File: config.mk
export PLATFORM = ihp-sg13g2
export DESIGN_NAME = debounce_fsm
export DESIGN_NICKNAME = d
export VERILOG_FILES = /design/src/rtl/debounce_pkg.sv /design/src/rtl/sync_2ff.sv /design/src/rtl/debounce_fsm.sv
export SDC_FILE = /design/constraint.sdc
export NUM_CORES = 1
export LEC_CHECK = 0
export BUFFER_PORTS_ARGS = -buffer_cell sg13g2_buf_2
export CORE_AREA = 18 18 81 84
export DETAILED_ROUTE_END_ITERATION = 10
export DIE_AREA = 0 0 99 102
export GPL_TIMING_DRIVEN = 0
export SETUP_SLACK_MARGIN = 0.02
export SLEW_MARGIN = 10
export SYNTH_ARGS = -nofsm -noshare
export SYNTH_HDL_FRONTEND = slang
export SYNTH_SLANG_ARGS = --single-unit
File: constraint.sdc
create_clock -name clk -period 0.8 [get_ports clk]
set_clock_uncertainty 0.05 [all_clocks]
set_input_delay 0.16 -clock clk [delete_from_list [all_inputs] [get_ports clk]]
set_output_delay 0.16 -clock clk [all_outputs]
set_load 0.02 [all_outputs]
File: src/rtl/debounce_pkg.sv
// Shared types and constants for the switch debounce controller.
// State encoding is Gray-like so db_level is simply bit 1 of the state.
package debounce_pkg;

    typedef enum logic [1:0] {
        ST_ZERO  = 2'b00,
        ST_WAIT1 = 2'b01,
        ST_ONE   = 2'b11,
        ST_WAIT0 = 2'b10
    } state_t;

    localparam int N_TICKS_DEFAULT     = 4;
    localparam int SYNC_STAGES_DEFAULT = 2;

    // Down-counter width; a single-tick qualification still needs one bit.
    function automatic int cnt_width(input int n_ticks);
        return (n_ticks > 1) ? $clog2(n_ticks) : 1;
    endfunction

endpackage

File: src/rtl/sync_2ff.sv
// Multi-stage single-bit synchronizer for the raw switch input.
// The whole chain clears on reset so no stale level leaks out after release.
module sync_2ff #(
    parameter int SYNC_STAGES = 2
) (
    input  logic clk,
    input  logic reset,
    input  logic d,
    output logic q
);

    (* ASYNC_REG = "TRUE" *) logic [SYNC_STAGES-1:0] r_sync;

    always_ff @(posedge clk or negedge reset) begin
        if (!reset) begin
            r_sync <= '0;
        end else begin
            r_sync <= {r_sync[SYNC_STAGES-2:0], d};
        end
    end

    assign q = r_sync[SYNC_STAGES-1];

endmodule

File: src/rtl/debounce_fsm.sv
// Debounce controller: qualifies each synchronized switch change over N_TICKS
// timer ticks, gating the external timer so it only runs while qualifying.
module debounce_fsm
    import debounce_pkg::*;
#(
    parameter int N_TICKS     = N_TICKS_DEFAULT,
    parameter int SYNC_STAGES = SYNC_STAGES_DEFAULT
) (
    input  logic clk,
    input  logic reset,
    input  logic sw,
    input  logic tick,
    output logic timer_rst,
    output logic db_level,
    output logic db_rise,
    output logic db_fall
);

    localparam int               CNT_W    = cnt_width(N_TICKS);
    localparam logic [CNT_W-1:0] CNT_LOAD = CNT_W'(N_TICKS - 1);

    logic             w_sw_s;
    state_t           r_state;
    state_t           w_state_next;
    logic [CNT_W-1:0] r_cnt;
    logic [CNT_W-1:0] w_cnt_next;

    logic r_timer_rst;
    logic r_db_level;
    logic r_db_rise;
    logic r_db_fall;
    logic w_timer_rst_next;
    logic w_db_level_next;
    logic w_db_rise_next;
    logic w_db_fall_next;

    sync_2ff #(
        .SYNC_STAGES(SYNC_STAGES)
    ) u_sync (
        .clk  (clk),
        .reset(reset),
        .d    (sw),
        .q    (w_sw_s)
    );

    // State, counter and registered outputs.
    always_ff @(posedge clk or negedge reset) begin
        if (!reset) begin
            r_state     <= ST_ZERO;
            r_cnt       <= '0;
            r_timer_rst <= 1'b1;
            r_db_level  <= 1'b0;
            r_db_rise   <= 1'b0;
            r_db_fall   <= 1'b0;
        end else begin
            r_state     <= w_state_next;
            r_cnt       <= w_cnt_next;
            r_timer_rst <= w_timer_rst_next;
            r_db_level  <= w_db_level_next;
            r_db_rise   <= w_db_rise_next;
            r_db_fall   <= w_db_fall_next;
        end
    end

    // Next-state decode. A bounce in WAIT wins over a coincident tick.
    always_comb begin
        w_state_next = r_state;
        w_cnt_next   = r_cnt;
        case (r_state)
            ST_ZERO: begin
                if (w_sw_s) begin
                    w_state_next = ST_WAIT1;
                    w_cnt_next   = CNT_LOAD;
                end
            end
            ST_WAIT1: begin
                if (!w_sw_s) begin
                    w_state_next = ST_ZERO;
                end else if (tick) begin
                    if (r_cnt == '0) begin
                        w_state_next = ST_ONE;
                    end else begin
                        w_cnt_next = r_cnt - 1'b1;
                    end
                end
            end
            ST_ONE: begin
                if (!w_sw_s) begin
                    w_state_next = ST_WAIT0;
                    w_cnt_next   = CNT_LOAD;
                end
            end
            ST_WAIT0: begin
                if (w_sw_s) begin
                    w_state_next = ST_ONE;
                end else if (tick) begin
                    if (r_cnt == '0) begin
                        w_state_next = ST_ZERO;
                    end else begin
                        w_cnt_next = r_cnt - 1'b1;
                    end
                end
            end
            default: begin
                w_state_next = ST_ZERO;
                w_cnt_next   = '0;
            end
        endcase
    end

    // Outputs decoded from the next state so they change on the transition edge.
    always_comb begin
        w_timer_rst_next = (w_state_next == ST_ZERO) || (w_state_next == ST_ONE);
        w_db_level_next  = (w_state_next == ST_ONE)  || (w_state_next == ST_WAIT0);
        w_db_rise_next   = (r_state == ST_WAIT1) && (w_state_next == ST_ONE);
        w_db_fall_next   = (r_state == ST_WAIT0) && (w_state_next == ST_ZERO);
    end

    assign timer_rst = r_timer_rst;
    assign db_level  = r_db_level;
    assign db_rise   = r_db_rise;
    assign db_fall   = r_db_fall;

endmodule

==> results of run 1 <==
routing by layer:
| metal | track usage, % | up-vias | routed length, µm |
|---|---|---|---|
| Metal1 | - | 191 | - |
| Metal2 | 5.45 | 158 | 747 |
| Metal3 | 3.90 | 8 | 664 |
| Metal4 | 0 | 0 | 11 |
| Metal5 | 0 | - | 0 |
worst max-delay path, stage by stage (launching register included):
cell and delay [ps]:
sg13g2_dfrbpq_2 200, sg13g2_nand2b_2 130, sg13g2_or2_1 140, sg13g2_o21ai_1 120, sg13g2_o21ai_1 70
final cells by class:
class	instances	share of cell area [%]
Clock buffer	3	2.73
Timing Repair Buffer	13	14.8
Clock inverter	1	0.546
Buffer	2	4.74
Multi-Input combinational cell	31	31.1
Sequential cell	9	45.0
Inverter	2	1.09
layout by cell type, fill, tap and decap left out:
master,count
sg13g2_buf_2,11
sg13g2_buf_1,4
sg13g2_dfrbpq_2,4
sg13g2_and2_1,3
sg13g2_nor4_1,1
sg13g2_nand2b_2,1
sg13g2_buf_16,1
sg13g2_a21o_1,3
sg13g2_nor2b_1,1
sg13g2_buf_8,2
sg13g2_nand3b_1,1
sg13g2_o21ai_1,8
sg13g2_nand2b_1,2
sg13g2_nor2_2,3
sg13g2_a221oi_1,1
sg13g2_a21oi_1,3
sg13g2_nand2_1,2
sg13g2_dfrbpq_1,5
sg13g2_inv_1,3
sg13g2_or2_1,2
repair_timing:
action                                  CTS  global route
pin swaps                                 5             4
gates resized for setup                  13             2
setup buffers                             4             0
endpoints found under the setup margin    5             5
gates cloned                              0             0
how the worst max path moves through the flow:
stage | endpoint | cells after the start
global route | r_cnt[0] | 5
CTS | r_cnt[0] | 6
floorplan | r_cnt[0] | 4
global placement | r_cnt[0] | 5
finish | timer_rst | 4
detailed placement | r_cnt[0] | 6
per-stage QoR:
step | cells | setup slack (ps) | instance area (µm²) | power, W
CTS | 62 | -62.6 | 1040 | 0.00107
detailed placement | 54 | -166 | 887 | 0.000854
floorplan | 44 | 43.0 | 802 | 0.000802
global placement | 51 | 28.7 | 865 | 0.000837
finish | 61 | -33.5 | 996 | 0.00106
global route | 61 | -94.3 | 996 | 0.00110
state kept, by name, indices dropped and copies added, names as in the netlist:
signal and cells:
db_fall 1, r_state 1, timer_rst 1, db_level 1, db_rise 1, r_cnt 2, u_sync.r_sync 2
kinds of logic (layout without fill, tap and decap cells):
logic type / Yosys count / after routing / synth area share, %
AO/OA/AOI/OAI: 15 / 15 / 19.0
buffers and inverters: 4 / 21 / 7.24
flip-flops: 9 / 9 / 55.0
AND/OR/NAND/NOR: 16 / 16 / 18.8
power breakdown:
group          internal (W)  total [W]  switching [W]
combinational      0.000107   0.000198      0.0000917
sequential         0.000659   0.000687      0.0000281
clock             0.0000782   0.000174      0.0000955
==> flow_metrics.tcl, run 1 <==
set metrics [dict create \
    outcome "finished, violations left" \
    failed_checks "setup timing" \
    clock_tree_from_tritoncts "done" \
    clk_latency_ps 160 \
    die-height_um 102 \
    worstPathRequired_ps 780 \
    worst_pin_slew_ps 222 \
    synthesis.area_um2 802 \
    crit_path_start_kind "flip-flop" \
    netlist_instances 44 \
    area_delta_synth_final_pct 24.2 \
    drive_gt1_share_pct 36.1 \
    antenna_found_initial 0 \
    netlist.top_cell.by_area "sg13g2_dfrbpq_1" \
    clockBufferDepth 2 \
    worst_hold_slack_ps 28.9 \
    cts-buffers-inserted 3 \
    startpoint "r_cnt[0]" \
    grt_first_pass_wirelength_mm 2.45 \
    yosysTopAreaCellShare_pct 55.0 \
    max-vdd-ir-drop_uv 6520 \
    drt_first_pass_iters 4 \
    multi_input_comb_area_um2 310 \
    avgSynthCellArea_um2 18.2 \
    final_hold_viol_count 0 \
    final_util_pct 24.8 \
    cts.sink_count 9 \
    hold_buffers 0 \
    gp_routability_congestion 0.456 \
    num_antenna_cells 0 \
    power_density_nw_per_um2 1060 \
    dominantRegCellSynth "sg13g2_dfrbpq_1" \
    design.die.area_um2 10100 \
    pin_count_of_the_biggest_net_entering_global_routing 9 \
    detailedPlacementHpwl_mm 1.01 \
    path_class "flip-flop to flip-flop" \
    min_delay_worst_endpoint "u_sync.r_sync[0]" \
    reg2reg_depth 4 \
    worst_r2r_startpoint "r_cnt[0]" \
    post_drt_wl_per_cell_um 23.3 \
    worst_slack_ps -33.5 \
    tapcells_inserted 0 \
    detailed_router_s_first_iteration_violation_count 33 \
    cts-root-buf "sg13g2_buf_2" \
    drcViolationCount 0 \
    grt_util_all_layers_pct 2.30 \
    grt_setup_unrepaired "yes" \
    timing.critical_path.arrival_ps 820 \
    postSynthRegisterBits 9 \
    via_count 357 \
    drt_wl_total_mm 1.42 \
    area.sequential_um2 448 \
    vias_per_cell 5.85 \
    nFillCells 289 \
    finalCritPeriodShare_pct 104 \
    io_buffer_count 7 \
    synthMostInstantiatedCell "sg13g2_dfrbpq_1" \
    hold_path_class "primary input to flip-flop" \
    ant_nets 0 \
    cts_max_level 1 \
    top_level_ports 8 \
    fp.dieW_um 99 \
    max-cap-violations 0 \
    timing.final.max_slew_violations 0 \
    netlist_top_cells_area "sg13g2_dfrbpq_1 (55%), sg13g2_o21ai_1 (9.0%), sg13g2_buf_8 (5.9%)" \
    fin_setup_tns_ps -60.0 \
    postSynthNetCount 48 \
    synth-seq-area-share_pct 55.0 \
    minimum_period_implied_by_the_final_worst_setup_slack_ps 833 \
    cp_max_fo 4 \
    max_fanout_violation_count 0 \
    fin_nets 66 \
    initial_core_util_pct 20.0 \
    min-delay-start "sw" \
    power_leakage_nw 192 \
    reg2reg_slack_ps -30 \
    synth_top_cells_by_count "sg13g2_dfrbpq_1 (9), sg13g2_o21ai_1 (8), sg13g2_a21o_1 (3), sg13g2_a21oi_1 (3), sg13g2_and2_1 (3)" \
    cells_on_worst_hold_path 1 \
    global_route.overflow_total 0 \
    number_of_global_route_vias_before_repair 366 \
    count_of_warnings_emitted_by_yosys 1 \
    core_um2 4010 \
    path_clk_slew_ps 60 \
    rows 17 \
    worst_r2r_dst "timer_rst" \
    synth_cell_types 17 \
    max_freq_mhz 1200 \
    critical_path.endpoint_type "flip-flop" \
    timing.final.setup_violations 2 \
    max-slew-margin-rel_pct 91.1 \
]
No activity file was read; power rests on OpenSTA's default activity.
==> inputs of run 2 (changes only) <==
--- a/config.mk
+++ b/config.mk
@@ -10,7 +10,10 @@
 export DETAILED_ROUTE_END_ITERATION = 10
 export DIE_AREA = 0 0 99 102
 export GPL_TIMING_DRIVEN = 0
+export MAX_ROUTING_LAYER = Metal4
+export REMOVE_ABC_BUFFERS = 1
 export SETUP_SLACK_MARGIN = 0.02
+export SKIP_CTS_REPAIR_TIMING = 1
 export SLEW_MARGIN = 10
 export SYNTH_ARGS = -nofsm -noshare
 export SYNTH_HDL_FRONTEND = slang
==> flow_metrics.tcl, run 2 (same netlist as run 1, synthesis figures left out) <==
set metrics [dict create \
    worst-path-buf-inv 1 \
    post_drt_wl_per_cell_um 19.5 \
    max_freq_mhz 1270 \
    rows 17 \
    finalCritPeriodShare_pct 98.2 \
    cts_max_level 1 \
    outcome "completed" \
    timing.critical_path.arrival_ps 780 \
    reg2reg_slack_ps 10 \
    via_count 354 \
    nFillCells 280 \
    timing.final.max_slew_violations 0 \
    hold_path_class "primary input to flip-flop" \
    largestRegisters "r_cnt (2), u_sync.r_sync (2)" \
    cts.sink_count 9 \
    detailedPlacementHpwl_um 929 \
    top_level_ports 8 \
    cp_cell_sequence "nand2b_2, buf_1, o21ai_1, a21o_1, o21ai_1" \
    cp_max_fo 4 \
    detailed_router_s_first_iteration_violation_count 35 \
    crit_path_start_kind "flip-flop" \
    drt_first_pass_iters 5 \
    drive_gt1_share_pct 35.9 \
    combPwrFrac_pct 18.3 \
    power.sequential.fraction_pct 65.3 \
    min-delay-start "sw" \
    vias_per_cell 5.53 \
    place_worst_setup_slack_ps -54.1 \
    path_clk_slew_ps 50 \
    max-slew-margin-rel_pct 91.1 \
    num_antenna_cells 0 \
    fp.dieW_um 99 \
    number_of_global_route_vias_before_repair 330 \
    internal-power_w 0.000846 \
    ant_nets 0 \
    max_fanout_violation_count 0 \
    switching_share_pct 20.0 \
    layout.cell_area.non_filler_um2 991 \
    core_um2 4010 \
    cts-buffers-inserted 3 \
    pin_count_of_the_biggest_net_entering_global_routing 9 \
    grt_util_all_layers_pct 2.71 \
    final_util_pct 24.7 \
    fin_nets 69 \
    crit_slowest_cell "sg13g2_dfrbpq_2" \
    cells_on_worst_hold_path 1 \
    crit_top_cell "sg13g2_o21ai_1" \
    max-cap-violations 0 \
    clk_latency_ps 160 \
    commonest_cells_after_routing_fill_and_taps_aside "sg13g2_buf_2 (12), sg13g2_o21ai_1 (8), sg13g2_buf_1 (6)" \
    drcViolationCount 0 \
    grt_setup_unrepaired "yes" \
    cts-root-buf "sg13g2_buf_2" \
    max-vdd-ir-drop_uv 2540 \
    gp_routability_congestion 0.553 \
    layout.cells.most_common "sg13g2_buf_2" \
    io_buffer_count 7 \
    net-switching-power_w 0.000211 \
    worstPathRequired_ps 800 \
    worst_slack_ps 14.8 \
    worst_r2r_startpoint "r_cnt[0]" \
    detailroute.wirelength.metal3_um 526 \
    tapcells_inserted 0 \
    critical_path.endpoint_type "flip-flop" \
    metal4WireLength_um 36 \
    place_area_um2 847 \
    minimum_period_implied_by_the_final_worst_setup_slack_ps 785 \
    reg2reg_depth 5 \
    clock_tree_from_tritoncts "done" \
    timing.critical_path.slowest_cell_delay_ps 200 \
    worst_hold_slack_ps 36.8 \
    power_density_nw_per_um2 1070 \
    final_hold_viol_count 0 \
    antenna_found_initial 0 \
    initial_core_util_pct 20.0 \
    grt_first_pass_wirelength_mm 2.05 \
    min_delay_worst_endpoint "u_sync.r_sync[0]" \
    path_class "flip-flop to flip-flop" \
    pwr-share-clk_pct 16.4 \
    drt_wl_total_mm 1.25 \
    detail_route.wirelength.metal2_um 683 \
    global_route.overflow_total 0 \
    power_leakage_nw 194 \
    die-height_um 102 \
    worst_pin_slew_ps 224 \
    clockBufferDepth 2 \
    area_delta_synth_final_pct 23.5 \
    timing.final.setup_violations 0 \
    worst_r2r_dst "r_cnt[1]" \
    design.die.area_um2 10100 \
    timing.critical_path.max_delay_family "compound AO/OA/AOI/OAI gates" \
]
==> run 2: worst max path at each step <==
stage | start | cells after the start | end | slack [ps]
4_1_cts | db_level | 4 | r_cnt[0] | -80
6_report | r_cnt[0] | 5 | r_cnt[1] | 10
2_1_floorplan | db_level | 3 | r_cnt[0] | 30
3_3_place_gp | u_sync.r_sync[1] | 4 | r_cnt[0] | 6
3_5_place_dp | db_level | 4 | r_cnt[0] | -50
5_1_grt | u_sync.r_sync[1] | 5 | r_cnt[0] | -50
==> run 2: area by class of cell <==
type                            instances  area (µm²)  share of cell area (%)
Timing Repair Buffer                   18         187                    18.9
Multi-Input combinational cell         31         312                    31.5
Clock inverter                          1        5.44                   0.549
Sequential cell                         9         448                    45.2
Clock buffer                            3        27.2                    2.75
Inverter                                2        10.9                    1.10
==> run 2: routing by layer <==
metal,track usage [%],up-vias,share of wire (%)
Metal5,-,-,0
Metal1,-,196,-
Metal4,0,0,2.9
Metal3,2.86,12,42
Metal2,5.22,146,55
==> run 2: power groups by stage <==
stage | Combinational (W) | Sequential (W) | Clock [W]
2_1_floorplan | 0.0000935 | 0.000693 | 0
3_3_place_gp | 0.000125 | 0.000698 | 0
5_1_grt | 0.000217 | 0.000695 | 0.000195
6_report | 0.000194 | 0.000690 | 0.000173
3_5_place_dp | 0.000145 | 0.000691 | 0
4_1_cts | 0.000146 | 0.000682 | 0.000178
==> run 2: per-stage QoR <==
stage               power (W)  instances  TNS (ps)
finish                0.00106         64         0
global route          0.00111         64      -168
CTS                   0.00101         57      -182
detailed placement   0.000836         53      -115
global placement     0.000824         49         0
floorplan            0.000787         42         0
==> inputs of run 3 (changes only) <==
--- a/config.mk
+++ b/config.mk
@@ -7,11 +7,11 @@
 export LEC_CHECK = 0
 export BUFFER_PORTS_ARGS = -buffer_cell sg13g2_buf_2
 export CORE_AREA = 18 18 81 84
+export CTS_BUF_LIST = sg13g2_buf_4
 export DETAILED_ROUTE_END_ITERATION = 10
 export DIE_AREA = 0 0 99 102
 export GPL_TIMING_DRIVEN = 0
 export MAX_ROUTING_LAYER = Metal4
-export REMOVE_ABC_BUFFERS = 1
 export SETUP_SLACK_MARGIN = 0.02
 export SKIP_CTS_REPAIR_TIMING = 1
 export SLEW_MARGIN = 10
==> flow_metrics.tcl, run 3 (same netlist as run 1, synthesis figures left out) <==
set metrics [dict create \
    gp_routability_congestion 0.561 \
    power_density_nw_per_um2 1070 \
    grt_util_all_layers_pct 2.99 \
    final_hold_viol_count 0 \
    worstPathRequired_ps 790 \
    detail_route.wirelength.metal2_um 746 \
    tapcells_inserted 0 \
    cts_max_level 1 \
    area_delta_synth_final_pct 31.4 \
    critical_path.endpoint_type "flip-flop" \
    path_clk_slew_ps 40 \
    initial_core_util_pct 20.0 \
    drt_wl_total_mm 1.45 \
    drcViolationCount 0 \
    cells_on_worst_hold_path 1 \
    core_um2 4010 \
    min-delay-start "sw" \
    max_fanout_violation_count 0 \
    grt_first_pass_wirelength_mm 2.25 \
    die-height_um 102 \
    minimum_period_implied_by_the_final_worst_setup_slack_ps 907 \
    power_leakage_nw 188 \
    post_drt_wl_per_cell_um 22.2 \
    io_buffer_count 7 \
    multi_input_comb_area_um2 310 \
    timing.final.max_slew_violations 0 \
    place_area_um2 887 \
    largestRegisters "r_cnt (2), u_sync.r_sync (2)" \
    detailroute.wirelength.metal3_um 680 \
    layout.cell_area.non_filler_um2 1050 \
    fp.dieW_um 99 \
    rows 17 \
    path_class "flip-flop to flip-flop" \
    detailedPlacementHpwl_mm 1.01 \
    fin_setup_tns_ps -237 \
    max-vdd-ir-drop_uv 6690 \
    number_of_global_route_vias_before_repair 348 \
    finalNonFillerCells 65 \
    reg2reg_depth 7 \
    ant_nets 0 \
    failed_checks "setup timing" \
    global_route.overflow_total 0 \
    cts-root-buf "sg13g2_buf_4" \
    metal4WireLength_um 20 \
    max-slew-margin-rel_pct 91.0 \
    cp_max_fo 6 \
    worst_slack_ps -107 \
    reg2reg_slack_ps -110 \
    nFillCells 289 \
    design.die.area_um2 10100 \
    worst_pin_slew_ps 226 \
    drive_gt1_share_pct 32.3 \
    drt_first_pass_iters 3 \
    clk_latency_ps 170 \
    detailed_router_s_first_iteration_violation_count 23 \
    crit_path_start_kind "flip-flop" \
    num_antenna_cells 0 \
    worst_r2r_startpoint "u_sync.r_sync[1]" \
    max-cap-violations 0 \
    min_delay_worst_endpoint "u_sync.r_sync[0]" \
    timing.critical_path.arrival_ps 890 \
    fin_nets 70 \
    worst_hold_slack_ps 26.3 \
    clock_tree_from_tritoncts "done" \
    cts-buffers-inserted 3 \
    timing.final.setup_violations 3 \
    finalCritPeriodShare_pct 113 \
    commonest_cells_after_routing_fill_and_taps_aside "sg13g2_o21ai_1 (8), sg13g2_buf_1 (8), sg13g2_buf_2 (7)" \
    via_count 376 \
    hold_path_class "primary input to flip-flop" \
    top_level_ports 8 \
    vias_per_cell 5.78 \
    post-place-cells 54 \
    area.sequential_um2 446 \
    grt_setup_unrepaired "yes" \
    antenna_found_initial 0 \
    pin_count_of_the_biggest_net_entering_global_routing 9 \
    cts.sink_count 9 \
    outcome "finished, violations left" \
    max_freq_mhz 1100 \
    worst_r2r_dst "timer_rst" \
    clockBufferDepth 2 \
]
## run 3: cell count changes in the layout (fill, tap and decap cells not counted), sizes merged
| cell | delta |
|---|---|
| buf | +1 |
## run 3: worst max path at each step
stage,from,endpoint,slack (ps),cells past startpoint
2_1_floorplan,db_level,r_cnt[0],40,4
3_3_place_gp,u_sync.r_sync[1],r_cnt[0],30,5
3_5_place_dp,u_sync.r_sync[1],r_cnt[0],-170,6
4_1_cts,u_sync.r_sync[1],r_cnt[0],-210,6
5_1_grt,u_sync.r_sync[1],r_cnt[0],-150,6
6_report,u_sync.r_sync[1],timer_rst,-110,7
## run 3: critical path, stage by stage (launching register included)
cell and delay (ps):
sg13g2_dfrbpq_2 200, sg13g2_buf_8 80, sg13g2_buf_16 70, sg13g2_buf_1 80, sg13g2_nand2b_1 90, sg13g2_buf_1 90
sg13g2_a21o_1 100, sg13g2_o21ai_1 30
## run 3: per-layer routing
metal | vias up | global-route usage (%) | part of all wire [%]
Metal1 | 203 | - | -
Metal2 | 169 | 4.94 | 52
Metal3 | 4 | 3.83 | 47
Metal4 | 0 | 0 | 1.4
Metal5 | - | - | 0
## run 3: layout make-up
cell class | count | share of cell area (%)
multi-input combinational | 31 | 29.4
timing repair buffer | 17 | 18.1
buffer | 2 | 4.48
clock buffer | 3 | 4.13
sequential | 9 | 42.3
inverter | 2 | 1.03
clock inverter | 1 | 0.516
## run 3: power breakdown
group	total, W	switching, W	internal, W
Sequential	0.000688	0.0000268	0.000661
Clock	0.000241	0.0000999	0.000141
Combinational	0.000201	0.0000915	0.000109
Total	0.00113	0.000218	0.000911
## run 3: per-stage QoR
| stage | util, % | power (W) | worst slack, ps |
|---|---|---|---|
| 2_1_floorplan | - | 0.000802 | 43.0 |
| 3_3_place_gp | 21.6 | 0.000837 | 28.7 |
| 3_5_place_dp | 22.1 | 0.000854 | -166 |
| 4_1_cts | 23.3 | 0.00109 | -206 |
| 5_1_grt | 26.3 | 0.00118 | -148 |
| 6_report | 26.3 | 0.00113 | -107 |
